The PDK used here is ASAP7 with modified .lib files: the timing, capacitance and power values were changed, while the .lef, .gds and wire RC files are unchanged. All results below are for the modified .lib, and differ from what the original PDK gives.

--- src/rtl/steg_pkg.sv ---
// steg_pkg: shared definitions for the LSB steganography embedder.
//   - state_e           : embedder FSM states
//   - PIX_W / MSG_W     : pixel and message byte widths
//   - LFSR_TAPS         : Galois feedback mask for the 16-bit keystream LFSR
//   - LFSR_DEFAULT_SEED : keystream seed used when none is supplied
//   - lfsr_next()       : one Galois step of the keystream LFSR
package steg_pkg;

    localparam int unsigned PIX_W = 8;
    localparam int unsigned MSG_W = 8;

    localparam logic [15:0] LFSR_TAPS         = 16'hB400;
    localparam logic [15:0] LFSR_DEFAULT_SEED = 16'hACE1;

    typedef enum logic {
        StIdle,
        StEmbed
    } state_e;

    // Right-shifting Galois step: the bit shifted out selects the tap mask.
    function automatic logic [15:0] lfsr_next(input logic [15:0] cur);
        return {1'b0, cur[15:1]} ^ (cur[0] ? LFSR_TAPS : 16'h0000);
    endfunction

endpackage

--- src/rtl/lsb_embedder_if.sv ---
// lsb_embedder_if: the three valid/ready streams of the embedder.
//   msg_*  : plaintext message bytes into the embedder
//   pix_*  : cover pixels into the embedder
//   out_*  : stego pixels out of the embedder
// Modports:
//   master : stream source/sink side (drives msg/pix data, out_ready)
//   slave  : the embedder itself
interface lsb_embedder_if;
    import steg_pkg::*;

    logic             msg_valid;
    logic             msg_ready;
    logic [MSG_W-1:0] msg_data;

    logic             pix_valid;
    logic             pix_ready;
    logic [PIX_W-1:0] pix_data;

    logic             out_valid;
    logic             out_ready;
    logic [PIX_W-1:0] out_data;

    modport master (
        output msg_valid, msg_data,
        output pix_valid, pix_data,
        output out_ready,
        input  msg_ready, pix_ready,
        input  out_valid, out_data
    );

    modport slave (
        input  msg_valid, msg_data,
        input  pix_valid, pix_data,
        input  out_ready,
        output msg_ready, pix_ready,
        output out_valid, out_data
    );

endinterface

--- src/rtl/steg_lfsr16.sv ---
// steg_lfsr16: 16-bit Galois LFSR producing the embedding keystream.
// Ports:
//   clk      : clock, rising edge
//   rst      : synchronous active-high reset, loads SEED
//   load     : load load_val into the register (wins over step)
//   load_val : value to load
//   step     : advance one Galois step
//   state    : current register contents; state[0] is the keystream bit
module steg_lfsr16
    import steg_pkg::*;
#(
    parameter logic [15:0] SEED = LFSR_DEFAULT_SEED
) (
    input  logic        clk,
    input  logic        rst,
    input  logic        load,
    input  logic [15:0] load_val,
    input  logic        step,
    output logic [15:0] state
);

    logic [15:0] lfsr_q;
    logic [15:0] lfsr_d;

    always_comb begin
        lfsr_d = lfsr_q;
        if (load) begin
            lfsr_d = load_val;
        end else if (step) begin
            lfsr_d = lfsr_next(lfsr_q);
        end
    end

    always_ff @(posedge clk) begin
        if (rst) begin
            lfsr_q <= SEED;
        end else begin
            lfsr_q <= lfsr_d;
        end
    end

    assign state = lfsr_q;

endmodule

--- src/rtl/lsb_embedder.sv ---
// lsb_embedder: hides one message byte, LSB first, in the least significant
// bits of eight cover pixels. Each message bit is whitened with one bit of a
// continuously running LFSR keystream before it replaces the pixel LSB.
// Ports:
//   wb_clk    : clock, rising edge
//   wb_rst    : synchronous active-high reset
//   key_load  : load key into the keystream LFSR (honoured in IDLE only)
//   key       : keystream seed; zero selects LFSR_SEED
//   bus       : msg / pix / out valid-ready streams (slave side)
//   busy      : high while a byte is being embedded
//   byte_done : one-cycle pulse after the eighth bit of a byte is embedded
module lsb_embedder
    import steg_pkg::*;
#(
    parameter logic [15:0] LFSR_SEED = LFSR_DEFAULT_SEED
) (
    input  logic          wb_clk,
    input  logic          wb_rst,
    input  logic          key_load,
    input  logic [15:0]   key,
    lsb_embedder_if.slave bus,
    output logic          busy,
    output logic          byte_done
);

    state_e           state_q;
    state_e           state_d;
    logic [2:0]       bit_cnt_q;
    logic [MSG_W-1:0] msg_sh_q;
    logic [PIX_W-1:0] out_data_q;
    logic             out_valid_q;
    logic             byte_done_q;

    logic             msg_rdy;
    logic             pix_rdy;
    logic             msg_fire;
    logic             pix_fire;
    logic             out_fire;
    logic             last_bit;

    logic             lfsr_load;
    logic [15:0]      lfsr_load_val;
    logic [15:0]      lfsr_state;

    // Pixel LSB is always overwritten.
    logic             unused_pix_lsb;
    assign unused_pix_lsb = bus.pix_data[0];

    always_comb begin
        msg_rdy  = 1'b0;
        pix_rdy  = 1'b0;
        state_d  = state_q;
        unique case (state_q)
            StIdle: begin
                msg_rdy = 1'b1;
            end
            StEmbed: begin
                // Accept a pixel whenever the output slot is empty or draining.
                pix_rdy = !out_valid_q || bus.out_ready;
            end
            default: ;
        endcase

        msg_fire = bus.msg_valid && msg_rdy;
        pix_fire = bus.pix_valid && pix_rdy;
        out_fire = out_valid_q && bus.out_ready;
        last_bit = pix_fire && (bit_cnt_q == 3'd7);

        if (msg_fire) begin
            state_d = StEmbed;
        end else if (last_bit) begin
            state_d = StIdle;
        end
    end

    // A key load only happens in IDLE, where no pixel can step the LFSR, so a
    // load coinciding with a message transfer seeds bit 0 of that byte.
    assign lfsr_load     = key_load && (state_q == StIdle);
    assign lfsr_load_val = (key == 16'h0000) ? LFSR_SEED : key;

    steg_lfsr16 #(
        .SEED (LFSR_SEED)
    ) u_lfsr (
        .clk      (wb_clk),
        .rst      (wb_rst),
        .load     (lfsr_load),
        .load_val (lfsr_load_val),
        .step     (pix_fire),
        .state    (lfsr_state)
    );

    always_ff @(posedge wb_clk) begin
        if (wb_rst) begin
            state_q     <= StIdle;
            bit_cnt_q   <= 3'd0;
            msg_sh_q    <= '0;
            out_data_q  <= '0;
            out_valid_q <= 1'b0;
            byte_done_q <= 1'b0;
        end else begin
            state_q     <= state_d;
            byte_done_q <= last_bit;

            if (msg_fire) begin
                msg_sh_q  <= bus.msg_data;
                bit_cnt_q <= 3'd0;
            end else if (pix_fire) begin
                msg_sh_q  <= {1'b0, msg_sh_q[MSG_W-1:1]};
                bit_cnt_q <= bit_cnt_q + 3'd1;
            end

            // A pixel transfer refills the slot even while it drains.
            if (pix_fire) begin
                out_data_q  <= {bus.pix_data[PIX_W-1:1], msg_sh_q[0] ^ lfsr_state[0]};
                out_valid_q <= 1'b1;
            end else if (out_fire) begin
                out_valid_q <= 1'b0;
            end
        end
    end

    assign bus.msg_ready = msg_rdy;
    assign bus.pix_ready = pix_rdy;
    assign bus.out_valid = out_valid_q;
    assign bus.out_data  = out_data_q;
    assign busy          = (state_q == StEmbed);
    assign byte_done     = byte_done_q;

endmodule

--- src/flat_wrapper.sv ---
// flat-port wrapper written by rule: the top's interface ports become plain ports
module lsb_embedder_flat import steg_pkg::*;
#(
    parameter logic [15:0] LFSR_SEED = LFSR_DEFAULT_SEED
)
  (wb_clk, wb_rst, key_load, key, busy, byte_done, bus_msg_valid, bus_msg_data, bus_pix_valid, bus_pix_data, bus_out_ready, bus_msg_ready, bus_pix_ready, bus_out_valid, bus_out_data);
  lsb_embedder_if bus_i ();
  input  logic wb_clk;
  input  logic wb_rst;
  input  logic key_load;
  input  logic [15:0] key;
  output logic busy;
  output logic byte_done;
  input wire logic [$bits(bus_i.msg_valid)-1:0] bus_msg_valid;
  input wire logic [$bits(bus_i.msg_data)-1:0] bus_msg_data;
  input wire logic [$bits(bus_i.pix_valid)-1:0] bus_pix_valid;
  input wire logic [$bits(bus_i.pix_data)-1:0] bus_pix_data;
  input wire logic [$bits(bus_i.out_ready)-1:0] bus_out_ready;
  output wire logic [$bits(bus_i.msg_ready)-1:0] bus_msg_ready;
  output wire logic [$bits(bus_i.pix_ready)-1:0] bus_pix_ready;
  output wire logic [$bits(bus_i.out_valid)-1:0] bus_out_valid;
  output wire logic [$bits(bus_i.out_data)-1:0] bus_out_data;
  assign bus_i.msg_valid = bus_msg_valid;
  assign bus_i.msg_data = bus_msg_data;
  assign bus_i.pix_valid = bus_pix_valid;
  assign bus_i.pix_data = bus_pix_data;
  assign bus_i.out_ready = bus_out_ready;
  assign bus_msg_ready = bus_i.msg_ready;
  assign bus_pix_ready = bus_i.pix_ready;
  assign bus_out_valid = bus_i.out_valid;
  assign bus_out_data = bus_i.out_data;
  lsb_embedder #(.LFSR_SEED(LFSR_SEED)) u_core (.wb_clk(wb_clk), .wb_rst(wb_rst), .key_load(key_load), .key(key), .bus(bus_i), .busy(busy), .byte_done(byte_done));
endmodule
--- config.mk ---
export PLATFORM = asap7
export DESIGN_NAME = lsb_embedder_flat
export DESIGN_NICKNAME = d
export VERILOG_FILES = /design/src/rtl/steg_pkg.sv /design/src/rtl/lsb_embedder_if.sv /design/src/rtl/steg_lfsr16.sv /design/src/rtl/lsb_embedder.sv /design/src/flat_wrapper.sv
export SDC_FILE = /design/constraint.sdc
export NUM_CORES = 1
export LEC_CHECK = 0
export ABC_AREA = 1
export BUFFER_PORTS_ARGS = -buffer_cell BUFx2_ASAP7_75t_R
export CAP_MARGIN = 5
export CORE_UTILIZATION = 50
export CORNER = TC
export DETAILED_ROUTE_END_ITERATION = 8
export PLACE_DENSITY_LB_ADDON = 0.12
export REMOVE_ABC_BUFFERS = 1
export SYNTH_ARGS = -nofsm -noshare
export SYNTH_HDL_FRONTEND = slang
export SYNTH_SLANG_ARGS = --single-unit
export TC_NLDM_LIB_FILES = /design/modified/asap7sc7p5t_AO_RVT_TT_nldm_211120.lib /design/modified/asap7sc7p5t_INVBUF_RVT_TT_nldm_220122.lib /design/modified/asap7sc7p5t_OA_RVT_TT_nldm_211120.lib /design/modified/asap7sc7p5t_SIMPLE_RVT_TT_nldm_211120.lib /design/modified/asap7sc7p5t_SEQ_RVT_TT_nldm_220123.lib
--- constraint.sdc ---
# times in ps, capacitances in fF
create_clock -name wb_clk -period 430 [get_ports wb_clk]
set_clock_uncertainty 15 [all_clocks]
set_input_delay 0 -clock wb_clk [delete_from_list [all_inputs] [get_ports wb_clk]]
set_output_delay 0 -clock wb_clk [all_outputs]
set_load 2 [all_outputs]
--- asap7_excerpts/config.mk ---
# From asap7/config.mk (excerpt)
# The design's config.mk overrides what is set with ?=.
export DONT_USE_CELLS          = *x1p*_ASAP7* *xp*_ASAP7*
export DONT_USE_CELLS          += SDF* ICG*
export IO_PLACER_H             ?= M4
export IO_PLACER_V             ?= M5
export MIN_ROUTING_LAYER       ?= M2
export MIN_CLK_ROUTING_LAYER   ?= M4
export MAX_ROUTING_LAYER       ?= M7
--- asap7_excerpts/tech.lef ---
# From asap7/lef/asap7_tech_1x_201209.lef (excerpt)
LAYER M1
  TYPE ROUTING ;
  DIRECTION VERTICAL ;
  PITCH 0.036 ;
  WIDTH 0.018 ;
END M1
LAYER M2
  TYPE ROUTING ;
  DIRECTION HORIZONTAL ;
  WIDTH 0.018 ;
  PITCH 0.045 0.036 ;
END M2
LAYER M3
  TYPE ROUTING ;
  DIRECTION VERTICAL ;
  PITCH 0.036 ;
  WIDTH 0.018 ;
END M3
LAYER M4
  TYPE ROUTING ;
  DIRECTION HORIZONTAL ;
  PITCH 0.048 ;
  WIDTH 0.024 ;
END M4
LAYER M5
  TYPE ROUTING ;
  DIRECTION VERTICAL ;
  PITCH 0.048 ;
  WIDTH 0.024 ;
END M5
LAYER M6
  TYPE ROUTING ;
  DIRECTION HORIZONTAL ;
  PITCH 0.064 ;
  WIDTH 0.032 ;
END M6
LAYER M7
  TYPE ROUTING ;
  DIRECTION VERTICAL ;
  PITCH 0.064 ;
  WIDTH 0.032 ;
  TYPE ROUTING ;
  DIRECTION VERTICAL ;
END M7
# From asap7/lef/asap7sc7p5t_28_R_1x_220121a.lef (excerpt)
SITE asap7sc7p5t
  CLASS CORE ;
  SIZE 0.054 BY 0.270 ;
END asap7sc7p5t
--- asap7_excerpts/setRC.tcl ---
# From asap7/setRC.tcl (excerpt)
# Resistance in kohm and capacitance in fF, per um of wire. Final timing uses extracted values instead.
set_layer_rc -layer M2 -resistance 4.62311E-02 -capacitance 1.84542E-01
set_layer_rc -layer M3 -resistance 3.63251E-02 -capacitance 1.53955E-01
set_layer_rc -layer M4 -resistance 2.03083E-02 -capacitance 1.89434E-01
set_layer_rc -layer M5 -resistance 1.93005E-02 -capacitance 1.71593E-01
set_layer_rc -layer M6 -resistance 1.18619E-02 -capacitance 1.76146E-01
set_layer_rc -layer M7 -resistance 1.25311E-02 -capacitance 1.47030E-01
set_wire_rc -signal -resistance 3.23151E-02 -capacitance 1.73323E-01
set_wire_rc -clock -resistance 5.13971E-02 -capacitance 1.44549E-01
--- asap7_excerpts/modified/cells.lib ---
/* modified .lib: these are not the original PDK's values */
/* An excerpt, not the whole library; the values are the modified ones that the flow read. It holds,
   for a selection of cell families, the type with the most instances after synthesis of run 1. It
   also covers part of the worst setup path after layout of run 1. Some of that path's arcs have
   their delay table, with only the index points near the path's slews and loads. The other tables
   are samples, cut to their first index points. All files have the units and conditions of the
   first. Everything else is left out. */
/* /design/modified/asap7sc7p5t_AO_RVT_TT_nldm_211120.lib (modified) */
library (asap7sc7p5t_AO_RVT_TT_nldm_211120) {
  delay_model : table_lookup;
  capacitive_load_unit (1,ff);
  leakage_power_unit : "1pW";
  time_unit : "1ps";
  voltage_unit : "1V";
  nom_voltage : 0.7;
  lu_table_template (delay_template_7x7_x1) {
    variable_1 : input_net_transition;
    variable_2 : total_output_net_capacitance;
  }
  power_lut_template (power_template_7x7_x1) {
    variable_1 : input_transition_time;
    variable_2 : total_output_net_capacitance;
  }
  cell (AOI21x1_ASAP7_75t_R) {
    area : 0.11664;
    leakage_power () {
      value : 167.586;
    }
    pin (Y) {
      direction : output;
      function : "(!A1 * !B) + (!A2 * !B)";
      timing () {
        related_pin : "A2";
        timing_sense : negative_unate;
        timing_type : combinational;
        cell_rise (delay_template_7x7_x1) {
          index_1 ("10, 20, 40, 80");
          index_2 ("0.36, 0.72");
          values ( \
            "13.1645, 14.9959", \
            "16.0851, 18.21", \
            "20.2198, 22.8026", \
            "25.8574, 29.3116" \
          );
        }
      }
      internal_power () {
        related_pin : "B";
        when : "(!A1 * !A2)";
        rise_power (power_template_7x7_x1) {
          index_1 ("5, 10");
          index_2 ("0.36, 0.72, 1.44");
          values ( \
            "0.322144, 0.327157, 0.333273", \
            "0.314848, 0.321083, 0.326723" \
          );
        }
      }
    }
    pin (A1) {
      direction : input;
      capacitance : 1.29052;
      rise_capacitance : 1.27464;
      fall_capacitance : 1.29052;
    }
    pin (A2) {
      direction : input;
      capacitance : 1.11742;
      rise_capacitance : 1.11742;
      fall_capacitance : 1.11646;
    }
    pin (B) {
      direction : input;
      capacitance : 1.31587;
      rise_capacitance : 1.31587;
      fall_capacitance : 1.31358;
    }
  }
}
/* /design/modified/asap7sc7p5t_INVBUF_RVT_TT_nldm_220122.lib (modified) */
library (asap7sc7p5t_INVBUF_RVT_TT_nldm_211120) {
  lu_table_template (delay_template_7x7_x1) {
    variable_1 : input_net_transition;
    variable_2 : total_output_net_capacitance;
  }
  cell (BUFx3_ASAP7_75t_R) {
    area : 0.08748;
    pin (Y) {
      direction : output;
      function : "A";
      timing () {
        related_pin : "A";
        timing_sense : positive_unate;
        timing_type : combinational;
        cell_fall (delay_template_7x7_x1) {
          index_1 ("40, 80");
          index_2 ("1.44, 2.88");
          values ( \
            "51.9406, 56.226", \
            "67.7157, 72.326" \
          );
        }
      }
    }
    pin (A) {
      direction : input;
      capacitance : 0.717733;
      rise_capacitance : 0.717733;
      fall_capacitance : 0.717705;
    }
  }
  cell (BUFx4f_ASAP7_75t_R) {
    area : 0.11664;
    pin (Y) {
      direction : output;
      function : "A";
      timing () {
        related_pin : "A";
        timing_sense : positive_unate;
        timing_type : combinational;
        cell_fall (delay_template_7x7_x1) {
          index_1 ("40, 80");
          index_2 ("5.76, 11.52");
          values ( \
            "59.4011, 69.1645", \
            "75.4577, 85.5171" \
          );
        }
      }
    }
    pin (A) {
      direction : input;
      capacitance : 1.14478;
      rise_capacitance : 1.14478;
      fall_capacitance : 1.14427;
    }
  }
  cell (BUFx6f_ASAP7_75t_R) {
    area : 0.1458;
    leakage_power () {
      value : 376.53;
    }
    pin (Y) {
      direction : output;
      function : "A";
    }
    pin (A) {
      direction : input;
      capacitance : 1.37127;
      rise_capacitance : 1.36993;
      fall_capacitance : 1.37127;
    }
  }
  cell (INVx1_ASAP7_75t_R) {
    area : 0.04374;
    leakage_power () {
      value : 71.6223;
    }
    pin (Y) {
      direction : output;
      function : "!A";
      timing () {
        related_pin : "A";
        timing_sense : negative_unate;
        timing_type : combinational;
        cell_rise (delay_template_7x7_x1) {
          index_1 ("5, 10, 20");
          index_2 ("0.72, 1.44, 2.88");
          values ( \
            "9.32465, 13.2857, 21.0269", \
            "11.7441, 15.6815, 23.3724", \
            "15.6508, 20.6126, 28.5722" \
          );
        }
      }
    }
    pin (A) {
      direction : input;
      capacitance : 0.756312;
      rise_capacitance : 0.756312;
      fall_capacitance : 0.755969;
    }
  }
}
/* /design/modified/asap7sc7p5t_OA_RVT_TT_nldm_211120.lib (modified) */
library (asap7sc7p5t_OA_RVT_TT_nldm_211120) {
  lu_table_template (delay_template_7x7_x1) {
    variable_1 : input_net_transition;
    variable_2 : total_output_net_capacitance;
  }
  power_lut_template (power_template_7x7_x1) {
    variable_1 : input_transition_time;
    variable_2 : total_output_net_capacitance;
  }
  cell (OA21x2_ASAP7_75t_R) {
    area : 0.10206;
    leakage_power () {
      value : 172.487;
    }
    pin (Y) {
      direction : output;
      function : "(A1 * B) + (A2 * B)";
      timing () {
        related_pin : "A1";
        timing_sense : positive_unate;
        timing_type : combinational;
        cell_rise (delay_template_7x7_x1) {
          index_1 ("5, 10");
          index_2 ("1.44, 2.88");
          values ( \
            "28.1868, 33.115", \
            "30.2191, 35.144" \
          );
        }
      }
      internal_power () {
        related_pin : "B";
        when : "(!A1 * A2)";
        rise_power (power_template_7x7_x1) {
          index_1 ("5, 10, 20");
          index_2 ("1.44, 2.88, 5.76");
          values ( \
            "0.204242, 0.214112, 0.224126", \
            "0.199888, 0.20946, 0.21973", \
            "0.194967, 0.199399, 0.210553" \
          );
        }
      }
    }
    pin (A1) {
      direction : input;
      capacitance : 0.798745;
      rise_capacitance : 0.787889;
      fall_capacitance : 0.798745;
    }
    pin (A2) {
      direction : input;
      capacitance : 0.842243;
      rise_capacitance : 0.840851;
      fall_capacitance : 0.842243;
    }
    pin (B) {
      direction : input;
      capacitance : 0.824622;
      rise_capacitance : 0.824622;
      fall_capacitance : 0.81376;
    }
  }
}
/* /design/modified/asap7sc7p5t_SIMPLE_RVT_TT_nldm_211120.lib (modified) */
library (asap7sc7p5t_SIMPLE_RVT_TT_nldm_211120) {
  lu_table_template (delay_template_7x7_x1) {
    variable_1 : input_net_transition;
    variable_2 : total_output_net_capacitance;
  }
  cell (AND2x2_ASAP7_75t_R) {
    area : 0.08748;
    pin (Y) {
      direction : output;
      function : "(A * B)";
      timing () {
        related_pin : "A";
        timing_sense : positive_unate;
        timing_type : combinational;
        cell_fall (delay_template_7x7_x1) {
          index_1 ("10, 20");
          index_2 ("5.76, 11.52");
          values ( \
            "57.6728, 76.4038", \
            "64.5742, 83.1881" \
          );
        }
      }
    }
    pin (A) {
      direction : input;
      capacitance : 0.555825;
      rise_capacitance : 0.555825;
      fall_capacitance : 0.540618;
    }
    pin (B) {
      direction : input;
      capacitance : 0.60527;
      rise_capacitance : 0.604929;
      fall_capacitance : 0.60527;
    }
  }
  cell (AND3x1_ASAP7_75t_R) {
    area : 0.08748;
    leakage_power () {
      value : 90.684;
    }
    pin (Y) {
      direction : output;
      function : "(A * B * C)";
    }
    pin (A) {
      direction : input;
      capacitance : 0.678218;
      rise_capacitance : 0.677467;
      fall_capacitance : 0.678218;
    }
    pin (B) {
      direction : input;
      capacitance : 0.635967;
      rise_capacitance : 0.635967;
      fall_capacitance : 0.622266;
    }
    pin (C) {
      direction : input;
      capacitance : 0.635133;
      rise_capacitance : 0.635133;
      fall_capacitance : 0.620169;
    }
  }
  cell (NAND2x1_ASAP7_75t_R) {
    area : 0.08748;
    leakage_power () {
      value : 93.0602;
    }
    pin (Y) {
      direction : output;
      function : "(!A) + (!B)";
      timing () {
        related_pin : "A";
        timing_sense : negative_unate;
        timing_type : combinational;
        cell_rise (delay_template_7x7_x1) {
          index_1 ("5, 10, 20");
          index_2 ("0.72, 1.44, 2.88");
          values ( \
            "20.4429, 26.2824, 37.6719", \
            "23.8222, 29.8534, 41.2049", \
            "31.0289, 36.9464, 48.4386" \
          );
        }
      }
    }
    pin (A) {
      direction : input;
      capacitance : 1.16842;
      rise_capacitance : 1.16842;
      fall_capacitance : 1.12569;
    }
    pin (B) {
      direction : input;
      capacitance : 1.16859;
      rise_capacitance : 1.16683;
      fall_capacitance : 1.16859;
    }
  }
  cell (NOR2x1_ASAP7_75t_R) {
    area : 0.08748;
    leakage_power () {
      value : 90.2691;
    }
    pin (Y) {
      direction : output;
      function : "(!A * !B)";
      timing () {
        related_pin : "A";
        timing_sense : negative_unate;
        timing_type : combinational;
        cell_rise (delay_template_7x7_x1) {
          index_1 ("5, 10");
          index_2 ("0.72, 1.44");
          values ( \
            "13.7693, 17.9317", \
            "16, 20.1953" \
          );
        }
      }
    }
    pin (A) {
      direction : input;
      capacitance : 1.45197;
      rise_capacitance : 1.39743;
      fall_capacitance : 1.45197;
    }
    pin (B) {
      direction : input;
      capacitance : 1.47491;
      rise_capacitance : 1.47491;
      fall_capacitance : 1.47133;
    }
  }
  cell (OR3x1_ASAP7_75t_R) {
    area : 0.08748;
    leakage_power () {
      value : 93.8472;
    }
    pin (Y) {
      direction : output;
      function : "(A) + (B) + (C)";
      timing () {
        related_pin : "C";
        timing_sense : positive_unate;
        timing_type : combinational;
        cell_fall (delay_template_7x7_x1) {
          index_1 ("20, 40, 80");
          index_2 ("0.72, 1.44, 2.88");
          values ( \
            "46.7438, 52.1315, 61.0199", \
            "52.2756, 57.7164, 66.6663", \
            "60.1965, 65.8684, 75.1292" \
          );
        }
      }
    }
    pin (A) {
      direction : input;
      capacitance : 0.715726;
      rise_capacitance : 0.715726;
      fall_capacitance : 0.713189;
    }
    pin (B) {
      direction : input;
      capacitance : 0.669205;
      rise_capacitance : 0.655509;
      fall_capacitance : 0.669205;
    }
    pin (C) {
      direction : input;
      capacitance : 0.669551;
      rise_capacitance : 0.654577;
      fall_capacitance : 0.669551;
    }
  }
  cell (XNOR2x2_ASAP7_75t_R) {
    area : 0.16038;
    leakage_power () {
      value : 335.883;
    }
    pin (Y) {
      direction : output;
      function : "(A * B) + (!A * !B)";
      timing () {
        related_pin : "A";
        timing_sense : positive_unate;
        timing_type : combinational;
        when : "B";
        cell_rise (delay_template_7x7_x1) {
          index_1 ("5, 10");
          index_2 ("1.44, 2.88");
          values ( \
            "28.6004, 33.4272", \
            "30.1084, 34.9345" \
          );
        }
      }
    }
    pin (A) {
      direction : input;
      capacitance : 1.00183;
      rise_capacitance : 0.997445;
      fall_capacitance : 1.00183;
    }
    pin (B) {
      direction : input;
      capacitance : 0.968558;
      rise_capacitance : 0.968558;
      fall_capacitance : 0.860843;
    }
  }
}
/* /design/modified/asap7sc7p5t_SEQ_RVT_TT_nldm_220123.lib (modified) */
library (asap7sc7p5t_SEQ_RVT_TT_nldm_220123) {
  lu_table_template (delay_template_7x7) {
    variable_1 : input_net_transition;
    variable_2 : total_output_net_capacitance;
  }
  power_lut_template (passive_power_template_7x1) {
    variable_1 : input_transition_time;
  }
  cell (DFFHQNx1_ASAP7_75t_R) {
    area : 0.2916;
    leakage_power () {
      value : 204.466;
    }
    pin (QN) {
      direction : output;
      function : "IQN";
      timing () {
        related_pin : "CLK";
        timing_sense : non_unate;
        timing_type : rising_edge;
        cell_fall (delay_template_7x7) {
          index_1 ("40, 80, 160");
          index_2 ("2.88, 5.76");
          values ( \
            "94.6317, 111.539", \
            "105.16, 122.077", \
            "119.345, 136.264" \
          );
        }
      }
    }
    pin (CLK) {
      direction : input;
      capacitance : 0.541199;
      rise_capacitance : 0.540892;
      fall_capacitance : 0.541199;
      internal_power () {
        when : "(!D * !QN)";
        fall_power (passive_power_template_7x1) {
          index_1 ("5, 10");
          values ( \
            "0.682866, 0.678782" \
          );
        }
      }
    }
    pin (D) {
      direction : input;
      capacitance : 0.637057;
      rise_capacitance : 0.637057;
      fall_capacitance : 0.633505;
    }
    ff (IQN,IQNN) {
      clocked_on : "CLK";
      next_state : "!D";
    }
  }
}
The following results are with the modified .lib, not the original.
# Yosys cells after proc, flatten, opt, wreduce, memory -nomap -nowiden
# Index checks and enable logic that the tools add are counted.
dict set report word_totals {
  in_bits 38
  out_inout_bits 13
  reg_bits 38
  elab_cells 37
}
dict set report op_classes {
  eq_ne 1
  n_reduce_logical 13
  bitwise 3
  muxes 12
  add_sub_neg 1
}
# op count
set op_table {}
lappend op_table {{$mux W16} 4}
lappend op_table {{$logic_not A16 Y1} 1}
lappend op_table {{$mux W8} 2}
lappend op_table {{$xor A15 B16 Y16} 1}
lappend op_table {{$reduce_bool A2 Y1} 4}
lappend op_table {{$mux W1} 6}
lappend op_table {{$logic_and A1 B1 Y1} 5}
lappend op_table {{$add A3 B1 Y3 const B} 1}
lappend op_table {{$eq A3 B3 Y1 const B} 1}
lappend op_table {{$reduce_or A2 Y1} 1}
lappend op_table {{$logic_not A1 Y1} 1}
lappend op_table {{$logic_or A1 B1 Y1} 1}
lappend op_table {{$not A1 Y1} 1}
lappend op_table {{$xor A1 B1 Y1} 1}

# Logic depth before layout (Yosys ltp)
# Gate-level depths: netlist of run 1.
dict set report logic_depth {
  depth_word 7
  depth_mapped 8
  ltp_nobuf 7
}

# Hierarchy
# Synthesis of run 1 repeated with hierarchy kept, for this count alone.
dict set report unflattened {
  hier_cells 266
  area_unflattened_um2 34.190
}
# module area_per_inst_um2 seq_area_each_um2 instances cells_each
set by_module_without_submodules {}
lappend by_module_without_submodules {lsb_embedder 20.106 6.415 1 161}
lappend by_module_without_submodules {steg_lfsr16 14.084 4.666 1 105}

# Worst setup path before layout of run 1
# OpenSTA, ideal clock, no wires.
dict set report synth_timing {
  kind {flip-flop to flip-flop}
  start {reg u_core.state_q (netlist: u_core.busy)}
  end {reg u_core.msg_sh_q[3]}
  period_less_slack_ps 437.3
  n_path_buf 2
  setup_slack_ps -7.3
  setup_time_ps 21.5
  required_time_ps 393.5
  stages_incl_launch_ff 6
  arrival_time_ps 400.8
  cell_sequence {DFFHQNx1 > AND2x2 > BUFx3 > BUFx2 > OR3x1 > AOI21x1}
}
dict set report synth_between {
  elab_chain_cells 3
  elab_cells_between_ends 6
  cone_classes {mux: 3; reduce/logical: 3}
}
# element line
set synth_lines {}
lappend synth_lines {{start: declaration} lsb_embedder.sv:26} ;# state_e state_q;
lappend synth_lines {{start signal: assignment} lsb_embedder.sv:94} ;# state_q <= StIdle;
lappend synth_lines {{start signal: assignment} lsb_embedder.sv:101} ;# state_q <= state_d;
lappend synth_lines {{$mux W1} lsb_embedder.sv:53} ;# unique case (state_q)
lappend synth_lines {{$logic_and A1 B1 Y1 (on tied branches)} {lsb_embedder.sv:64, lsb_embedder.sv:65}}
lappend synth_lines {{$mux W8 / $reduce_bool A2 Y1 (equally long branches)} n/a}
lappend synth_lines {{end signal: assignment} lsb_embedder.sv:105} ;# msg_sh_q <= bus.msg_data;
lappend synth_lines {{end signal: assignment} lsb_embedder.sv:108} ;# msg_sh_q <= {1'b0, msg_sh_q[MSG_W-1:1]};
lappend synth_lines {{end: declaration} lsb_embedder.sv:29} ;# logic [MSG_W-1:0] msg_sh_q;
# Parallel ways exist; a longest one is shown, timed or not.
# A chain may end at the register's enable or synchronous reset.

# Final worst setup path of run 1
dict set report layout_timing {
  start {reg u_core.state_q (netlist: u_core.busy)}
  end {reg u_core.msg_sh_q[6]}
}
# Same word-level chain as after synthesis.

# Use of the excerpt's cells after synthesis of run 1
# lib_cell count total_area_um2
set synth_cells_by_type {}
lappend synth_cells_by_type {AOI21x1 44 5.132}
lappend synth_cells_by_type {DFFHQNx1 38 11.081}
lappend synth_cells_by_type {NOR2x1 28 2.449}
lappend synth_cells_by_type {OA21x2 26 2.654}
lappend synth_cells_by_type {INVx1 24 1.050}
lappend synth_cells_by_type {OR3x1 11 0.962}
lappend synth_cells_by_type {BUFx6f 6 0.875}
lappend synth_cells_by_type {NAND2x1 5 0.437}
lappend synth_cells_by_type {AND3x1 4 0.350}
lappend synth_cells_by_type {XNOR2x2 3 0.481}
lappend synth_cells_by_type {BUFx3 3 0.262}
lappend synth_cells_by_type {AND2x2 1 0.087}
lappend synth_cells_by_type {{other types (13)} 52 6.488}
lappend synth_cells_by_type {{all cells} 245 32.309}

# Worst setup path after layout of run 1, arc by arc
# Extracted parasitics: loads include the wires, and delays are computed at the effective capacitance, not at the whole load.
dict set report layout_path_start {
  kind {flip-flop to flip-flop}
  launch_clock_arrival_ps 113.0
}
# lib_cell pins edges input_wire_delay_ps input_slew_ps load_cap_fF cell_delay_ps t_out_ps
set layout_arcs {}
lappend layout_arcs {DFFHQNx1 {CLK to QN} {rise to fall} 0.0 76.4 4.42 113.0 225.9}
lappend layout_arcs {BUFx3 {A to Y} {fall to fall} 0.6 64.0 1.52 61.6 288.2}
lappend layout_arcs {AND2x2 {A to Y} {fall to fall} 0.1 19.1 5.95 64.3 352.6}
lappend layout_arcs {BUFx4f {A to Y} {fall to fall} 0.4 48.9 8.15 66.7 419.7}
lappend layout_arcs {OR3x1 {C to Y} {fall to fall} 0.8 36.9 1.18 54.9 475.4}
lappend layout_arcs {AOI21x1 {A2 to Y} {fall to rise} 0.1 24.9 0.70 19.2 494.7}
dict set report layout_path_end {
  arrival_time_ps 494.8
  required_time_ps 506.3
  setup_slack_ps 11.5
}

The following results are with the modified .lib, not the original.
==> summary.txt, run 1 <==
Clock network
  – # H-tree levels: 2
  – Worst-Skew Late Latency: between 100 and 150 ps
  – CTS tree: built
  – Num CTS Buffers: 5
  – Clock Pin Slew Worst Setup and Hold Paths: 76 ps
  – TritonCTS Sinks: 38
  – CTS root buf: BUFx2
  – Max clock buf depth: 2

Floorplan
  – Die W: 10.0 um
  – Initial Util: 0.516
  – Rows: 29
  – Core Region: 62.6 um2
  – Chip Height: 10.0 um
  – Die area: 101 um2
  – IO Pins: 51

STA
  – Min Tclk post-route: 419 ps
  – Final hold violation count: 0
  – Max Slew Vio Count: 0
  – Worst-Margin Slew: ~160 ps
  – RSZ-0062 raised after global routing: no
  – Setup_tns: 0 ps
  – Worst setup margin: 11.5 ps
  – Highest clock rate: about 2400 MHz
  – Final setup fails: 0
  – Final Cycle Share: 0.973
  – Slew margin rel.: 0.500

Worst setup path
  – Flop2flop setup slack: roughly 11 ps
  – Critical path data required time: just over 500 ps
  – WP data arrival: 495 ps
  – CP max FO: 6
  – CP Capture Type: flop
  – Critical path startpoint category: flop
  – CP Class: flop to flop

Cells and area
  – N_diodes: 0
  – Share of layout cells above drive strength 1: 0.570
  – Nets: 458
  – Layout area overhead: 45.1%
  – Commonest non-fill, non-tap cell in the layout: BUFx2
  – Fin cells: 479
  – Most frequent cells in the layout: BUFx2 (167), AOI21x1 (44), DFFHQNx1 (38)

Drt
  – Drt total wl: 672 um
  – Drt via density: 5.78
  – DR DRC count: 0
  – DR vias: 2767
  – Max layer used: M5
  – Pre-antenna DRT Iters: 4
  – M3 wire length: 339 um
  – Routed wire length per instance: 1.40 um
  – Initial DRC Count: 34
  – DR WL M4: 42 um
  – M2 WL: 254 um
  – Routed Antenna Nets: 0

Placement
  – DP HPWL: a little over 400 um
  – Placer Congestion: 0.524
  – Setup WS pre-CTS: 0.922 ps
  – IO Port Bufs: 49
  – DP Cell Count: ~350

Synthesis
  – Area leader, netlist: DFFHQNx1
  – Sequential-to-total area share from yosys stat: 0.343
  – Share of the synthesized area in the top cell type: 0.343
  – FF+latch count, synth: 38
  – Yosys cell types: 25
  – Cell Area, Synth: 32.3 um2
  – Area contributors post-synth: DFFHQNx1 (34%), AOI21x1 (16%), OA21x2 (8.2%)
  – Ys Warns: 1
  – Mean area per synthesized cell: 0.132 um2
  – Post-Synthesis Cells: 245

Global routing
  – GRT Total Usage: 0.0872
  – Vias in the first global route: around 2700
  – Largest net degree at the start of global routing: 21
  – First-pass GRT wire length: 1.13 mm
  – Global route total overflow: 0

Hold path
  – Hold Crit Class: input port to flop

Power and ir drop
  – Worst vdd ir: 1.91 mV
  – Pwr/cell area: 6540 nW/um2
  – Leak Pwr: ~40 nW

Run status
  – Status: finished, final reports clean

Run
  – Max-cap viol count: 0
stage by stage:
| step | util | area [um2] | hold WS (ps) | power, mW |
|---|---|---|---|---|
| after floorplan | - | 30.4 | -21.8 | 0.204 |
| after global placement | 0.589 | 36.9 | 32.7 | 0.225 |
| after detailed placement | 0.589 | 36.9 | 32.8 | 0.225 |
| after CTS | 0.726 | 45.4 | -2.75 | 0.302 |
| after global routing | 0.749 | 46.9 | 0.0500 | 0.315 |
| final | 0.749 | 46.9 | 4.49 | 0.307 |
layer usage:
metal  up-vias  GRT usage
M1        1170          -
M2        1444      0.180
M3         104      0.181
M4          49     0.0265
M5           0     0.0357
M6           0          0
M7           -          0
report_power, final:
group	internal (mW)	total [mW]	leakage, nW	switching (mW)
combinational	0.0527	0.102	31.8	0.0489
sequential	0.136	0.143	7.57	0.00718
clock	0.0207	0.0616	0.654	0.0409
registers in the layout, indices dropped and copies added (netlist names):
signal / count
u_core.msg_sh_q: 8
u_core.bit_cnt_q: 3
u_core.u_lfsr.state: 16
u_core.bus.out_data: 8
u_core.busy: 1
u_core.bus.out_valid: 1
u_core.byte_done: 1
synthesized netlist by cell type (all sizes together):
cell type  instances
INV               30
XOR2               2
AOI21             44
OAI21              8
NAND2              5
AND3               4
OA21              26
BUF               17
OR3               11
AO21              10
AOI211             2
AND2               1
AO31               6
NOR2              30
DFFHQN            38
OR2                1
AOI22              7
XNOR2              3
critical path, cell delays in order, from the launching register on:
cell and delay (ps):
DFFHQNx1 113, BUFx3 62, AND2x2 64, BUFx4f 67, OR3x1 55, AOI21x1 19
cell type report:
class / instances / area [um2]
repair buffers: 185 / 14.2
well taps: 58 / 1.69
fillers: 319 / 15.7
multi-input cells: 160 / 17.8
flip-flops and latches: 38 / 11.1
clock buffers: 6 / 0.481
clock inverters: 2 / 0.146
inverters: 30 / 1.46
repair_timing:
| action | in CTS | in global routing |
|---|---|---|
| endpoints found under the setup margin | 17 | 9 |
| setup buffers | 5 | 6 |
| hold buffers | 101 | 12 |
| hold endpoints to repair | 36 | 12 |
| gates cloned | 0 | 0 |
| pin swaps | 1 | 1 |
| resized for setup | 2 | 3 |
path summary, 6_finish.rpt:
path / from / end / cells after the start
max: u_core.busy$_SDFFE_PP0P_ / u_core.msg_sh_q[6]$_SDFFE_PP0P_ / 5
min: bus_pix_data[3] / u_core.bus.out_data[3]$_SDFFE_PP0P_ / 5
max reg2reg: u_core.busy$_SDFFE_PP0P_ / u_core.msg_sh_q[6]$_SDFFE_PP0P_ / 5
min reg2reg: u_core.bit_cnt_q[2]$_SDFFE_PP0P_ / u_core.bit_cnt_q[2]$_SDFFE_PP0P_ / 1
cells by family after synthesis:
logic type                Yosys count  share of synthesized area
xor gates and xnor gates            5                     0.0248
and+or+nand+nor                    52                      0.144
DFF                                38                      0.343
buffers and inverters              47                      0.105
AOI/OAI and AO/OA                 103                      0.383
No activity file was read; power rests on OpenSTA's default activity.
==> run 2: changes to the inputs <==
==> constraint.sdc (replaced) <==
# times in ps, capacitances in fF
create_clock -name wb_clk -period 430 [get_ports wb_clk]
set_clock_uncertainty 15 [all_clocks]
set_input_delay 21.5 -clock wb_clk [delete_from_list [all_inputs] [get_ports wb_clk]]
set_output_delay 21.5 -clock wb_clk [all_outputs]
set_load 2 [all_outputs]
The following results are with the modified .lib, not the original.
==> summary.txt, run 2 (same netlist as run 1, synthesis figures left out) <==
Power and ir drop
  – Pwr/cell area: 6570 nW/um2 (was 6540 nW/um2)
  – Tot Pwr: 0.292 mW (was 0.307 mW)
  – Worst vdd ir: 1.77 mV (was 1.91 mV)
  – Leak Pwr: 37.6 nW (was 40.0 nW)

Drt
  – Drt total wl: 636 um (was 672 um)
  – Routed Antenna Nets: 0 (unchanged)
  – DR vias: 2613 (was 2767)
  – M2 WL: 245 um (was 254 um)
  – Routed wire length per instance: 1.43 um (was 1.40 um)
  – DR DRC count: 0 (unchanged)
  – Drt via density: 5.87 (was 5.78)
  – DR WL M4: 36 um (was 42 um)
  – M3 wire length: 318 um (was 339 um)
  – Initial DRC Count: 13 (was 34)
  – Pre-antenna DRT Iters: 3 (was 4)

Cells and area
  – Most frequent cells in the layout: BUFx2 (139), AOI21x1 (44), DFFHQNx1 (38) (was BUFx2 (167), AOI21x1 (44), DFFHQNx1 (38))
  – Max FFs per register: 16 (unchanged)
  – Nets: 425 (was 458)
  – FILL cells: 332 (was 319)
  – Commonest non-fill, non-tap cell in the layout: BUFx2 (unchanged)
  – Final Util: 0.710 (was 0.749)
  – Layout area overhead: 37.5% (was 45.1%)
  – N_diodes: 0 (unchanged)
  – Share of layout cells above drive strength 1: 0.532 (was 0.570)

STA
  – RSZ-0062 raised after global routing: yes (was no)
  – Max Slew Vio Count: 0 (unchanged)
  – Min Tclk post-route: 420 ps (was 419 ps)
  – Highest clock rate: 2380 MHz (was 2390 MHz)
  – Final Cycle Share: 0.977 (was 0.973)
  – Slew margin rel.: 0.495 (was 0.500)
  – Final hold violation count: 0 (unchanged)
  – Worst-Margin Slew: 162 ps (was 160 ps)
  – Final setup fails: 0 (unchanged)

Clock network
  – CTS tree: built (unchanged)
  – Worst-Skew Late Latency: 107 ps (was 113 ps)
  – CTS root buf: BUFx2 (unchanged)
  – Num CTS Buffers: 5 (unchanged)
  – # H-tree levels: 2 (unchanged)
  – Clock Pin Slew Worst Setup and Hold Paths: 65 ps (was 76 ps)
  – TritonCTS Sinks: 38 (unchanged)
  – Max clock buf depth: 2 (unchanged)

Global routing
  – Global route total overflow: 0 (unchanged)
  – GRT Total Usage: 0.0823 (was 0.0872)
  – Vias in the first global route: 2627 (was 2698)
  – Largest net degree at the start of global routing: 20 (was 21)
  – First-pass GRT wire length: 1.08 mm (was 1.13 mm)

Floorplan
  – Rows: 29 (unchanged)
  – Die area: 101 um2 (unchanged)
  – Die W: 10.0 um (unchanged)
  – Initial Util: 0.516 (unchanged)
  – Core Region: 62.6 um2 (unchanged)
  – Chip Height: 10.0 um (unchanged)
  – IO Pins: 51 (unchanged)

Placement
  – IO Port Bufs: 49 (unchanged)
  – Placer Congestion: 0.526 (was 0.524)
  – DP HPWL: 431 um (was 415 um)

Worst setup path
  – Reg2Reg Launch Point: u_core.busy$_SDFFE_PP0P_ (unchanged)
  – Reg2Reg Depth: 6 (was 5)
  – Critical path data required time: 507 ps (was 506 ps)
  – Critical path startpoint category: flop (unchanged)
  – CP max FO: 9 (was 6)
  – CP Capture Type: flop (unchanged)
  – WP data arrival: 498 ps (was 495 ps)
  – CP Class: flop to flop (unchanged)
  – Crit path launch: u_core.busy$_SDFFE_PP0P_ (unchanged)

Hold path
  – Hold Crit Class: input port to flop (unchanged)
  – Hold path startpoint: key[7] (was bus_pix_data[3])
  – Min-Delay Path Depth: 5 (unchanged)

Run status
  – Status: finished, final reports clean (unchanged)

Run
  – Max-cap viol count: 0 (unchanged)
run 2: cell count changes in the layout (fill, tap and decap cells not counted):
cell	before	now
BUFx6f	5	8
BUFx4f	4	1
INVx3	2	0
BUFx2	167	139
BUFx3	15	11
run 2: worst max-delay path, cell delays in order (launching register included):
cell and delay, ps:
DFFHQNx1 113, BUFx6f 65, AND2x2 62, BUFx3 71
NOR2x1 33, AOI22x1 25, AOI21x1 21
run 2: layout make-up:
| class | instances | area, um2 | area share |
|---|---|---|---|
| tap | 58 | 1.69 | 0.0381 |
| sequential | 38 | 11.1 | 0.249 |
| multi-input combinational | 160 | 17.8 | 0.401 |
| timing repair buffer | 152 | 11.9 | 0.267 |
| clock buffer | 7 | 0.510 | 0.0115 |
| inverter | 30 | 1.46 | 0.0328 |
run 2: through the flow:
step	std cells	TNS (ps)	setup slack, ps	hold slack, ps	cell area, um2
floorplan	228	-9518	-370	-0.306	30.4
finish	445	0	9.89	4.13	44.4
global placement	352	0	22.5	54.1	37.4
detailed placement	352	0	20.0	54.5	37.4
global route	445	-2.61	-1.46	0.612	44.4
CTS	443	0	0.839	0.635	44.0
run 2: power breakdown:
group | switching, mW | total (mW) | internal (mW)
clock | 0.0353 | 0.0539 | 0.0186
sequential | 0.00729 | 0.143 | 0.136
combinational | 0.0470 | 0.0948 | 0.0477
total | 0.0896 | 0.292 | 0.202
run 2: per-layer routing:
| layer | share of wire | vias up | GRT usage |
|---|---|---|---|
| M1 | - | 1103 | - |
| M2 | 0.39 | 1373 | 0.169 |
| M3 | 0.50 | 99 | 0.172 |
| M4 | 0.057 | 38 | 0.0245 |
| M5 | 0.057 | 0 | 0.0340 |
| M6 | 0 | 0 | 0 |
| M7 | 0 | - | 0 |
run 2: timing repair:
item	4_1_cts	5_1_grt
hold buffers	83	0
gates resized for setup	0	6
setup buffers	1	2
endpoints found under the hold margin	36	0
endpoints found under the setup margin	1	15
pin swaps	0	1
run 2: final timing paths:
path | slack (ps) | to
setup / recovery | 10 | u_core.msg_sh_q[3]$_SDFFE_PP0P_
setup reg to reg | 10 | u_core.msg_sh_q[3]$_SDFFE_PP0P_
hold reg to reg | 67 | u_core.bit_cnt_q[2]$_SDFFE_PP0P_
hold / removal | 4 | u_core.u_lfsr.state[7]$_SDFFE_PP1P_
